File: src/rtl/fp_mac_pkg.sv
// Shared definitions for the FP MAC addend-alignment datapath.
// Holds the width derivation helpers and the metadata flag bundle. The flags
// travel with each operand through both shift stages.
package fp_mac_pkg;

  // Significand width including the hidden bit.
  function automatic int unsigned mw_of(input int unsigned sig_width);
    return sig_width + 1;
  endfunction

  // Width of the fused-add alignment window.
  function automatic int unsigned aw_of(input int unsigned sig_width);
    return 3 * sig_width + 5;
  endfunction

  // Width of the shift count and of the exponent fields.
  function automatic int unsigned sw_of(input int unsigned ex_width);
    return ex_width + 2;
  endfunction

  // Bias that upstream exponent logic applies to the shift count.
  function automatic int unsigned shift_bias_of(input int unsigned sig_width);
    return sig_width + 4;
  endfunction

  localparam int unsigned SHIFT_BIAS = shift_bias_of(23);

  // Single-bit metadata forwarded alongside the aligned addend.
  typedef struct packed {
    logic sign_exp;
    logic prod_undf;
    logic eff_sub;
  } meta_flags_t;

endpackage

File: src/rtl/align_shift_step.sv
// One registered right-shift step of the addend alignment.
// The step shifts by shamt*GRAN and ORs every dropped bit into the sticky bit.
// When ALIGN_STICKY_EN is not defined, the sticky input passes straight
// through. No dropped-bit reduction is built in that case.
module align_shift_step
  import fp_mac_pkg::*;
#(
  parameter int unsigned WIDTH  = 74,
  parameter int unsigned GRAN   = 8,
  parameter int unsigned SHW    = 7,
  parameter int unsigned META_W = 13
) (
  input  logic              clk,
  input  logic              rst,
  input  logic              adv,
  input  logic              in_valid,
  input  logic [WIDTH-1:0]  in_window,
  input  logic              in_sticky,
  input  logic [META_W-1:0] in_meta,
  input  logic [SHW-1:0]    shamt,
  output logic              out_valid,
  output logic [WIDTH-1:0]  out_window,
  output logic              out_sticky,
  output logic [META_W-1:0] out_meta
);

  int unsigned      amt;
  logic [WIDTH-1:0] win_next;
  logic             st_next;

`ifdef ALIGN_STICKY_EN
  logic [2*WIDTH-1:0] ext;

  // Shift into a double-width vector so the dropped bits land in the low half.
  always_comb begin
    amt      = 32'(shamt) * GRAN;
    ext      = '0;
    win_next = '0;
    st_next  = in_sticky;
    if (amt >= WIDTH) begin
      st_next = in_sticky | (|in_window);
    end else begin
      ext      = {in_window, {WIDTH{1'b0}}} >> amt;
      win_next = ext[2*WIDTH-1:WIDTH];
      st_next  = in_sticky | (|ext[WIDTH-1:0]);
    end
  end
`else
  // Truncating shift. Bits shifted past bit 0 are discarded.
  always_comb begin
    amt      = 32'(shamt) * GRAN;
    win_next = in_window >> amt;
    st_next  = in_sticky;
  end
`endif

  // Stage register. It holds whenever the pipeline is stalled.
  always_ff @(posedge clk) begin
    if (rst) begin
      out_valid  <= 1'b0;
      out_window <= '0;
      out_sticky <= 1'b0;
      out_meta   <= '0;
    end else if (adv) begin
      out_valid  <= in_valid;
      out_window <= win_next;
      out_sticky <= st_next;
      out_meta   <= in_meta;
    end
  end

endmodule

File: src/rtl/fp_mac_align.sv
// Registered addend-alignment stage of the FP MAC datapath.
// A coarse byte-granular shift is followed by a fine bit-granular shift. The
// pipeline uses a global stall driven by out_ready.
// Optional feature macro: ALIGN_STICKY_EN (sticky accumulation of dropped bits).
module fp_mac_align
  import fp_mac_pkg::*;
#(
  parameter int unsigned sig_width = 23,
  parameter int unsigned ex_width  = 8
) (
  input  logic                               clk,
  input  logic                               rst,
  input  logic                               in_valid,
  output logic                               in_ready,
  input  logic [sw_of(ex_width)-1:0]         shift,
  input  logic [sw_of(ex_width)-1:0]         sd,
  input  logic [sw_of(ex_width)-1:0]         max_exp,
  input  logic                               prod_undf,
  input  logic [ex_width-1:0]                Ec,
  input  logic [sig_width-1:0]               Mc,
  input  logic                               sc,
  input  logic                               sab,
  output logic                               out_valid,
  input  logic                               out_ready,
  output logic [aw_of(sig_width)-1:0]        c_aligned,
  output logic                               sticky,
  output logic [sw_of(ex_width)-1:0]         max_exp_o,
  output logic                               sign_exp_o,
  output logic                               prod_undf_o,
  output logic                               eff_sub_o
);

  localparam int unsigned MW  = mw_of(sig_width);
  localparam int unsigned AW  = aw_of(sig_width);
  localparam int unsigned SW  = sw_of(ex_width);
  localparam int unsigned M1W = SW + 6;  // fine shift field + max_exp + flags
  localparam int unsigned M2W = SW + 3;  // max_exp + flags

  logic              adv;
  logic [MW-1:0]     mc;
  logic [AW-1:0]     win0;
  meta_flags_t       flags_in;
  meta_flags_t       flags_out;
  logic [M1W-1:0]    meta0;
  logic              s1_valid;
  logic [AW-1:0]     s1_window;
  logic              s1_sticky;
  logic [M1W-1:0]    s1_meta;
  logic [M2W-1:0]    s2_meta;
  logic              unused_sd;

  assign adv      = !out_valid || out_ready;
  assign in_ready = adv;

  assign mc       = {(Ec != '0), Mc};
  assign win0     = {mc, {(AW - MW){1'b0}}};
  assign flags_in = '{sign_exp: sd[SW-1], prod_undf: prod_undf, eff_sub: sc ^ sab};
  // The fine shift field rides along with the metadata into stage 2.
  assign meta0    = {shift[2:0], max_exp, flags_in};
  assign unused_sd = ^sd[SW-2:0];

  align_shift_step #(
    .WIDTH (AW),
    .GRAN  (8),
    .SHW   (SW - 3),
    .META_W(M1W)
  ) u_coarse (
    .clk       (clk),
    .rst       (rst),
    .adv       (adv),
    .in_valid  (in_valid),
    .in_window (win0),
    .in_sticky (1'b0),
    .in_meta   (meta0),
    .shamt     (shift[SW-1:3]),
    .out_valid (s1_valid),
    .out_window(s1_window),
    .out_sticky(s1_sticky),
    .out_meta  (s1_meta)
  );

  align_shift_step #(
    .WIDTH (AW),
    .GRAN  (1),
    .SHW   (3),
    .META_W(M2W)
  ) u_fine (
    .clk       (clk),
    .rst       (rst),
    .adv       (adv),
    .in_valid  (s1_valid),
    .in_window (s1_window),
    .in_sticky (s1_sticky),
    .in_meta   (s1_meta[M2W-1:0]),
    .shamt     (s1_meta[M1W-1:M2W]),
    .out_valid (out_valid),
    .out_window(c_aligned),
    .out_sticky(sticky),
    .out_meta  (s2_meta)
  );

  assign {max_exp_o, flags_out} = s2_meta;
  assign sign_exp_o  = flags_out.sign_exp;
  assign prod_undf_o = flags_out.prod_undf;
  assign eff_sub_o   = flags_out.eff_sub;

endmodule
File: config.mk
export PLATFORM = asap7
export DESIGN_NAME = fp_mac_align
export DESIGN_NICKNAME = d
export VERILOG_FILES = /design/src/rtl/fp_mac_pkg.sv /design/src/rtl/align_shift_step.sv /design/src/rtl/fp_mac_align.sv
export SDC_FILE = /design/constraint.sdc
export NUM_CORES = 1
export LEC_CHECK = 0
export BUFFER_PORTS_ARGS = -buffer_cell BUFx4_ASAP7_75t_R
export CORE_MARGIN = 1
export CORE_UTILIZATION = 45
export CORNER = BC
export CTS_BUF_LIST = BUFx4_ASAP7_75t_R
export CTS_CLUSTER_SIZE = 20
export DETAILED_ROUTE_END_ITERATION = 8
export PLACE_DENSITY = 0.64
export SLEW_MARGIN = 0
export SYNTH_ARGS = -nofsm -noshare
export SYNTH_HDL_FRONTEND = slang
export SYNTH_SLANG_ARGS = --single-unit
File: constraint.sdc
# times in ps, capacitances in fF
create_clock -name clk -period 220 [get_ports clk]
set_input_delay 11 -clock clk [delete_from_list [all_inputs] [get_ports clk]]
set_output_delay 11 -clock clk [all_outputs]
set_load 5 [all_outputs]
==> results.md, run 1 <==
* Final Non-Filler Cells at 1535
* Critical path endpoint category: flip-flop
* XOR/XNOR Fraction of Synth Area at 0.00109
* Via count at between 10000 and 15000
* Power Density at 16200 mW/mm²
* Worst EP required at ~270 ps
* H-tree Lvls at 4
* Max Clock Freq at 4460 MHz
* WL final at 3.65 mm
* Layout Skew at between 5 and 6 ps
* Fin crit period at 224 ps
* Layout area overhead at 18.5%
* HP Class: in2reg
* Final Setup Violations at 18
* VDD IR max at 4.91 mV
* Global placement routability congestion at 0.600
* Antenna viol nets, final at 0
* Worst rel slew slack at 0.507
* Num CTS Buffers at 17
* Critical path peak fanout at between 50 and 60
* Crit path DAT at 275 ps
* Setup CP Type: reg2reg
* Max-cap violation count at 0
* RSZ-0062 raised after global routing: false
* Cells after Synth at ~1200
* Clock buffer depth at 2
* First-pass GRT wire length at 5.62 mm
* Post-synth top area cell: DFFHQNx1
* Failing checks: negative setup slack
* Grt total ovfl at 0
* Root Driver: BUFx4
* Warnings, synthesis at 1
* Measured slew at the worst slew-check pin at 158 ps
* Dpl cells at 1378
* Main combinational cell family by area after synthesis: compound AO/OA/AOI/OAI gates
* Synth Area per Inst at around 0.12 µm²
* Top FF cell, synth: DFFHQNx1
* WL M4 at 357 µm
* Clk slew on worst S/H paths at roughly 24 ps
* Adder-cell share of the synthesized area at 0
* Port-buffer cells at 147
* Wire per inst at 2.37 µm
* Final Cycle Share at 1.02
* Yosys top cell area share at 0.355
* Synth Register Bits at between 150 and 200
* Status: finished with violations
* Die area at 403 µm²
* Simple-gate area share of the yosys netlist at 0.170
* HPWL Detailed at about 2.6 mm
* Ports at roughly 160
* Fin. Hold Viols at 0
* Core Area at 321 µm²
* CTS tree: done
* Leading cell type by number of instances after synthesis: DFFHQNx1
* Drt initial violations at roughly 520
* Vias in the first global route at around 11000
* Die outline width at around 20 µm
* Complex-gate fraction of the synthesized area at 0.361
* Setup slack after placement at approximately 21 ps
* Fill count at 1709
* Clock Sinks at 179
* Share of layout cells above drive strength 1 at 0.457
* DRT Pass-1 Iters at 4
* Max Slew Vio Count at 0
* Leak pwr at roughly 110 nW
* Setup crit start kind: flip-flop
* Vias/cell at 7.92
* Synth area leaders: DFFHQNx1 (35%), OA211x2 (8.5%), AO222x2 (7.8%), NAND2x1 (5.9%), AO21x1 (5.5%)
* Wire length on M3 at between 1.5 and 2 mm
* Synthesized area at roughly 150 µm²
* Ant diodes at 0
* Sequential share of the synthesized area at 0.355
* Async SR Flop Fraction at 0
* Clk Latency, worst-skew pair at 59 ps
* GRT Util Overall at 0.107
* DRC viols at 0
* WL M2 at around 1.5 mm
* Synth cell types at 38
* # nets final at 1458
* Initial core utilization at 0.458
* Final worst slack at -4.24 ps
* Die height at 20.1 µm
* Synth cell count leaders: DFFHQNx1 (179), INVx1 (170), OA211x2 (107)
* Row count at 66
* Largest net degree at the start of global routing at 70
* Post-synth net total at 1254
## worst max-delay path, cell delays in order, from the launching register on
cell	delay (ps)
DFFHQNx1	47
NOR2x2	16
INVx4	16
AND3x2	27
BUFx6f	19
AO222x2	42
## logic make-up after synthesis
family,after synthesis
AND/OR/NAND/NOR,281
other,1
flip-flops,179
XOR/XNOR,1
AO/OA/AOI/OAI,437
buffers and inverters,287
## cells in the final DEF, fill, tap and decap left out, types with 2 or more instances in the layout
cell type and n:
INVx2 2, AND4x1 6, NAND2x1 99, BUFx24 2, AND3x1 14, OA21x2 45, OR5x1 2, OA33x2 10
OR4x1 6, BUFx4 164, AO222x2 66, BUFx3 12, OR2x2 9, BUFx6f 14, AOI21x1 14, AO221x1 6
AO32x2 10, CKINVDCx5p33 2, AO32x1 53, OA211x2 107, INVx6 4, AND3x2 2, OAI22x1 7, AO22x1 15
BUFx2 125, NOR2x1 85, AOI221x1 3, INVx5 3, AND2x2 49, INVx4 2, INVx1 170, OA31x2 3
AO21x1 93, AOI22x1 2, DFFHQNx1 178, OR3x1 6
## timing repair
action / CTS / global route
setup buffers: 0 / 0
hold buffers: 124 / 1
endpoints found under the hold margin: 78 / 1
setup endpoints to repair: 0 / 1
gates resized for setup: 0 / 4
## metal layers
metal	global-route usage	part of all wire	up-vias
M1	-	-	4686
M2	0.267	0.41	6590
M3	0.205	0.46	772
M4	0.0306	0.098	111
M5	0.0219	0.026	0
M6	0	0	0
M7	0	0	-
## final cells by class
type	count	area [µm²]	share of cell area
Tap cell	132	3.85	0.0221
Timing Repair Buffer	301	28.4	0.163
Clock inverter	14	2.11	0.0121
Inverter	171	7.52	0.0431
Tie cell	1	0.0437	0.000251
Multi-Input combinational cell	719	78.4	0.450
Sequential cell	179	52.2	0.299
Clock buffer	18	1.84	0.0105
## registers in the layout (all words and copies together) (netlist names)
name                 cells
u_coarse.out_meta       16
u_coarse.out_valid       1
u_coarse.out_window     74
u_fine.out_meta         13
u_fine.out_valid         1
u_fine.out_window       74
## through the flow
step	hold WS, ps	total power [W]	util	instance area (µm²)	setup TNS [ps]
4_1_cts	0.207	0.00283	0.542	174	0
5_1_grt	0.187	0.00290	0.543	174	0
6_report	3.93	0.00283	0.543	174	-46.5
2_1_floorplan	22.1	0.00191	-	147	0
3_3_place_gp	35.7	0.00207	0.501	161	0
3_5_place_dp	37.3	0.00207	0.501	161	0
## power breakdown
group	internal, W	total [W]	switching (W)	leakage, nW
clock network	0.000251	0.000757	0.000507	2.57
registers	0.00129	0.00133	0.0000395	29.4
logic	0.000360	0.000742	0.000382	80.9
## path summary, 6_finish.rpt
check / startpoint / end / slack [ps] / cells past startpoint
hold reg to reg: u_coarse.out_window[0] / u_coarse.out_window[0] / 38 / 1
hold / removal: out_ready / u_coarse.out_window[65] / 4 / 4
setup / recovery: u_fine.out_valid / u_fine.out_window[19] / -4 / 5
setup reg to reg: u_fine.out_valid / u_fine.out_window[19] / -4 / 5
No activity file was read; power rests on OpenSTA's default activity.
==> run 2, diff against run 1 <==
Settings changed: GPL_ROUTABILITY_DRIVEN from default to 0, REMOVE_ABC_BUFFERS from default to 1.
==> run 2 against run 1 <==
The flow now finishes without violations. Clock-buffer cell count up 1. Highest routed layer unchanged. Core utilization up 0.24 points. Sequential share of layout area down 0.13 points. Largest power group unchanged. Power up 0.68%.
==> results.md, run 2 (synthesis gave the netlist of run 1 again) <==
* WL final at 3.75 mm (was 3.65 mm)
* Status: finished clean (was finished with violations)
* RSZ-0062 raised after global routing: false (unchanged)
* Clock Power Share at 0.271 (was 0.267)
* Part of the power in registers at 0.467 (was 0.471)
* Critical path peak fanout at 49 (was 56)
* Clk slew on worst S/H paths at 24 ps (about the same)
* Max Clock Freq at 4740 MHz (was 4460 MHz)
* Switching Power at 0.000935 W (was 0.000928 W)
* Int Pwr at 0.00192 W (was 0.00190 W)
* Crit path DAT at 269 ps (was 275 ps)
* HP Class: in2reg (unchanged)
* Clk Latency, worst-skew pair at 61 ps (was 59 ps)
* Worst path cell trace: BUFx6f -> OA211x2 -> AO21x1 -> AO222x2 (was NOR2x2 -> INVx4 -> AND3x2 -> BUFx6f -> AO222x2)
* Layout area overhead at 19.0% (was 18.5%)
* Leading cell type in the layout, fill and taps excluded: DFFHQNx1 (unchanged)
* CP Depth at 4 (was 5)
* Antenna viol nets, final at 0 (unchanged)
* VDD IR max at 4.33 mV (was 4.91 mV)
* Wire per inst at 2.43 µm (was 2.37 µm)
* Root Driver: BUFx4 (unchanged)
* Commonest non-fill, non-tap cells in the layout: DFFHQNx1 (178), INVx1 (170), BUFx4 (166), BUFx2 (120), OA211x2 (107) (was DFFHQNx1 (178), INVx1 (170), BUFx4 (164), BUFx2 (125), OA211x2 (107))
* Setup crit start kind: flip-flop (unchanged)
* DRT Pass-1 Iters at 4 (unchanged)
* Reg2Reg Depth at 4 (was 5)
* Worst setup startpoint: u_coarse.out_meta[13] (was u_fine.out_valid)
* Vias/cell at 7.97 (was 7.92)
* Final Cycle Share at 0.959 (was 1.02)
* Worst R2R Start: u_coarse.out_meta[13] (was u_fine.out_valid)
* Final Setup Violations at 0 (was 18)
* Max Slew Vio Count at 0 (unchanged)
* Die outline width at 20.1 µm (unchanged)
* TNS Setup at 0 ps (was -46.5 ps)
* Clock Sinks at 179 (unchanged)
* Die height at 20.1 µm (unchanged)
* Drt initial violations at 368 (was 517)
* Initial core utilization at 0.458 (unchanged)
* Share of layout cells above drive strength 1 at 0.460 (was 0.457)
* Largest net degree at the start of global routing at 60 (was 70)
* Top Registers: u_coarse.out_window x74, u_fine.out_window x74, u_coarse.out_meta x16 (unchanged)
* Ports at 158 (unchanged)
* Worst EP required at 278 ps (was 270 ps)
* Row count at 66 (unchanged)
* HPWL Detailed at 2.69 mm (was 2.61 mm)
* First-pass GRT wire length at 5.71 mm (was 5.62 mm)
* Via count at 12300 (was 12200)
* FF-to-FF End: u_fine.out_window[22] (was u_fine.out_window[19])
* Comb power frac at 0.262 (about the same)
* Flop2flop setup slack at 9 ps (was -4 ps)
* Fin. Hold Viols at 0 (unchanged)
* Port-buffer cells at 147 (unchanged)
* H-tree Lvls at 4 (unchanged)
* Measured slew at the worst slew-check pin at 112 ps (was 158 ps)
* Core Area at 321 µm² (unchanged)
* GRT Util Overall at 0.110 (was 0.107)
* Leak pwr at 113 nW (about the same)
* Setup CP Type: reg2reg (unchanged)
* Crit path buf inv count at 1 (was 2)
* Crit path max-delay family: compound AO/OA/AOI/OAI gates (was flip-flops)
* Max-cap violation count at 0 (unchanged)
* DRC viols at 0 (unchanged)
* Worst rel slew slack at 0.651 (was 0.507)
* Fin crit period at 211 ps (was 224 ps)
* Vias in the first global route at 10700 (was 10800)
* Num CTS Buffers at 17 (unchanged)
* Ant diodes at 0 (unchanged)
* WHS at 3.67 ps (was 3.93 ps)
* Crit path largest cell delay at 55 ps (was 47 ps)
* Power Density at 16300 mW/mm² (was 16200 mW/mm²)
* # nets final at 1463 (was 1458)
* Critical Path Sink: u_fine.out_window[22] (was u_fine.out_window[19])
* Die area at 403 µm² (unchanged)
* Slowest cell on crit path: OA211x2 (was DFFHQNx1)
* Switching Fraction at 0.328 (about the same)
* Layout Skew at 5.78 ps (was 5.13 ps)
* Grt total ovfl at 0 (unchanged)
* Clock buffer depth at 2 (unchanged)
* CTS tree: done (unchanged)
* Critical path endpoint category: flip-flop (unchanged)
run 2: worst min-delay path by stage:
stage	from	end	depth (start not counted)
floorplan	rst	u_fine.out_valid	1
global placement	u_coarse.out_window[0]	u_coarse.out_window[0]	1
detailed placement	u_coarse.out_window[0]	u_coarse.out_window[0]	1
CTS	max_exp[5]	u_coarse.out_meta[8]	5
global route	Mc[18]	u_coarse.out_window[36]	4
finish	shift[0]	u_coarse.out_meta[13]	4
run 2: power by group through the flow:
stage	clock network, W	logic (W)	registers [W]
global route	0.000816	0.000773	0.00134
floorplan	0	0.000498	0.00141
finish	0.000773	0.000747	0.00133
global placement	0	0.000691	0.00138
CTS	0.000781	0.000740	0.00133
detailed placement	0	0.000694	0.00138
run 2: worst min-delay path, stage by stage:
cell	delay [ps]
BUFx2	10
BUFx4	17
OR2x2	15
OA211x2	23
run 2: layout make-up:
type                       count  area [µm²]
multi-input combinational    719        78.5
inverter                     171        7.52
fill                        1731         146
timing repair buffer         306        28.4
sequential                   179        52.2
tap                          132        3.85
clock inverter                13        2.70
clock buffer                  19        1.94
tie                            1      0.0437
run 2: routing by layer:
metal	wire, µm	up-vias	GRT usage
M1	-	4696	-
M3	1820	834	0.220
M6	0	0	0
M5	92	0	0.0223
M7	0	-	0
M4	391	98	0.0328
M2	1440	6647	0.261
run 2: metrics by stage:
stage	worst slack [ps]	cells	utilization	cell area [µm²]	power, W
2_1_floorplan	-381	1070	-	138	0.00191
3_3_place_gp	19.9	1387	0.502	161	0.00207
3_5_place_dp	18.4	1387	0.502	161	0.00208
4_1_cts	2.77	1537	0.544	175	0.00285
5_1_grt	1.26	1540	0.545	175	0.00292
6_report	8.92	1540	0.545	175	0.00285
run 2: timing repair:
item                       4_1_cts  5_1_grt
setup buffers                    0        1
hold buffers                   118        2
hold endpoints to repair        86        2
gates resized for setup          5        2
setup endpoints to repair        1        5
==> run 3, diff against run 2 <==
==> constraint.sdc (replaced) <==
# times in ps, capacitances in fF
create_clock -name clk -period 220 [get_ports clk]
set_input_delay 22 -clock clk [delete_from_list [all_inputs] [get_ports clk]]
set_output_delay 22 -clock clk [all_outputs]
set_load 5 [all_outputs]
==> run 3 against run 2 <==
Fmax decreased by 2.9%. Global-route usage shrank 0.33 points. First-iteration DRC count grew 4.3%. Sequential power barely moved. Critical path type unchanged. Largest power group unchanged. Highest routed layer unchanged.
==> results.md, run 3 (synthesis gave the netlist of run 1 again) <==
* Root Driver: BUFx4 (unchanged)
* Row count at 66 (unchanged)
* Final worst slack at 2.69 ps (was 8.92 ps)
* VDD IR max at 4.71 mV (was 4.33 mV)
* Flop2flop setup slack at 3 ps (was 9 ps)
* WL M4 at 367 µm (was 391 µm)
* HP Class: in2reg (unchanged)
* FF-to-FF End: u_fine.out_window[48] (was u_fine.out_window[22])
* Final Non-Filler Cells at 1489 (was 1540)
* Antenna viol nets, final at 0 (unchanged)
* Drt initial violations at 384 (was 368)
* GRT Util Overall at 0.107 (was 0.110)
* Crit path DAT at 275 ps (was 269 ps)
* Leading cell type in the layout, fill and taps excluded: DFFHQNx1 (unchanged)
* Critical path peak fanout at 49 (unchanged)
* Grt total ovfl at 0 (unchanged)
* Layout area overhead at 16.8% (was 19.0%)
* Clock Sinks at 179 (unchanged)
* Core Area at 321 µm² (unchanged)
* Port-buffer cells at 147 (unchanged)
* Max Clock Freq at 4600 MHz (was 4740 MHz)
* Layout Skew at 5.83 ps (was 5.78 ps)
* Fin crit period at 217 ps (was 211 ps)
* Wire length on M3 at 1.75 mm (was 1.82 mm)
* Fin. Hold Viols at 0 (unchanged)
* Hold path start: shift[6] (was shift[0])
* Initial core utilization at 0.458 (unchanged)
* Wire per inst at 2.44 µm (was 2.43 µm)
* Via count at 12000 (was 12300)
* Ports at 158 (unchanged)
* WL final at 3.64 mm (was 3.75 mm)
* Die height at 20.1 µm (unchanged)
* First-pass GRT wire length at 5.58 mm (was 5.71 mm)
* Num CTS Buffers at 17 (unchanged)
* Setup slack after placement at 21.2 ps (was 18.4 ps)
* Reg2Reg Depth at 4 (unchanged)
* Vias/cell at 8.04 (was 7.97)
* RSZ-0062 raised after global routing: false (unchanged)
* Setup CP Type: reg2reg (unchanged)
* Hold Crit Depth at 4 (unchanged)
* Fill count at 1741 (was 1731)
* Ant diodes at 0 (unchanged)
* DRC viols at 0 (unchanged)
* Share of layout cells above drive strength 1 at 0.438 (was 0.460)
* Vias in the first global route at 10500 (was 10700)
* Hold path endpoint: u_coarse.out_window[0] (was u_coarse.out_meta[13])
* Status: finished clean (unchanged)
* Power Density at 16500 mW/mm² (was 16300 mW/mm²)
* HPWL Detailed at 2.68 mm (was 2.69 mm)
* H-tree Lvls at 4 (unchanged)
* Final Cycle Share at 0.988 (was 0.959)
* Largest net degree at the start of global routing at 64 (was 60)
* Worst EP required at 278 ps (about the same)
* Clock buffer depth at 2 (unchanged)
* Top Registers: u_coarse.out_window x74, u_fine.out_window x74, u_coarse.out_meta x16 (unchanged)
* Measured slew at the worst slew-check pin at 123 ps (was 112 ps)
* Final Setup Violations at 0 (unchanged)
* Clk slew on worst S/H paths at 26 ps (was 24 ps)
* Max Slew Vio Count at 0 (unchanged)
* Max-cap violation count at 0 (unchanged)
* WL M2 at 1.44 mm (about the same)
* Die area at 403 µm² (unchanged)
* Worst R2R Start: u_coarse.out_meta[13] (unchanged)
* # nets final at 1412 (was 1463)
* CTS tree: done (unchanged)
* Critical path endpoint category: flip-flop (unchanged)
* Leak pwr at 110 nW (was 113 nW)
* Clk Latency, worst-skew pair at 61 ps (about the same)
* DRT Pass-1 Iters at 4 (unchanged)
* Die outline width at 20.1 µm (unchanged)
* Worst rel slew slack at 0.616 (was 0.651)
* Commonest non-fill, non-tap cells in the layout: DFFHQNx1 (178), INVx1 (170), BUFx4 (164), OA211x2 (107), NAND2x1 (99) (was DFFHQNx1 (178), INVx1 (170), BUFx4 (166), BUFx2 (120), OA211x2 (107))
* Setup crit start kind: flip-flop (unchanged)
* Dpl cells at 1387 (unchanged)
run 3: area by class of cell:
cell class                      instances  area [µm²]  share of cell area
Multi-Input combinational cell        719        78.4               0.456
Clock inverter                         15        3.32              0.0193
Inverter                              171        7.54              0.0439
Sequential cell                       179        52.2               0.304
Clock buffer                           17        1.74              0.0101
Timing Repair Buffer                  255        24.7               0.144
Tap cell                              132        3.85              0.0224
Tie cell                                1      0.0437            0.000254
run 3: report_power, final:
part / leakage (nW) / internal [W] / switching (W)
sequential: 29.4 / 0.00129 / 0.0000377
combinational: 78.5 / 0.000346 / 0.000378
clock: 2.68 / 0.000251 / 0.000533
total: 110 / 0.00189 / 0.000949
run 3: worst max-delay path by stage:
stage	cells past startpoint	startpoint	slack [ps]	endpoint
after floorplan	4	u_coarse.out_meta[14]	-381	u_fine.out_window[69]
after global placement	5	u_coarse.out_meta[14]	23	u_fine.out_window[21]
after detailed placement	5	u_coarse.out_meta[14]	21	u_fine.out_window[21]
after CTS	4	u_fine.out_valid	11	in_ready
after global routing	4	u_fine.out_valid	3	in_ready
final	4	u_coarse.out_meta[13]	3	u_fine.out_window[48]
run 3: routing by layer:
metal | global-route usage | part of all wire | vias to the layer above
M1 | - | - | 4594
M2 | 0.256 | 0.40 | 6529
M3 | 0.209 | 0.48 | 762
M4 | 0.0343 | 0.10 | 84
M5 | 0.0218 | 0.023 | 0
M6 | 0 | 0 | 0
M7 | 0 | 0 | -
run 3: stage by stage:
step / TNS (ps) / total power, W / util / hold slack [ps] / area (µm²)
after CTS: 0 / 0.00285 / 0.535 / 0.163 / 172
final: 0 / 0.00284 / 0.535 / 4.88 / 172
after floorplan: -37185 / 0.00191 / - / 16.7 / 138
after detailed placement: 0 / 0.00208 / 0.502 / 36.0 / 162
after global routing: 0 / 0.00291 / 0.535 / 1.44 / 172
after global placement: 0 / 0.00207 / 0.502 / 35.8 / 162
run 3: what timing repair did:
item / in CTS / in global routing
setup buffers: 2 / 0
hold endpoints to repair: 50 / 1
hold buffers: 67 / 1
setup endpoints to repair: 1 / 0
gates resized for setup: 7 / 0
run 3: worst max-delay path, cell delays in order (launching register included):
cell	delay, ps
DFFHQNx1	47
BUFx6f	20
OA211x2	56
AO21x1	23
AO222x2	33
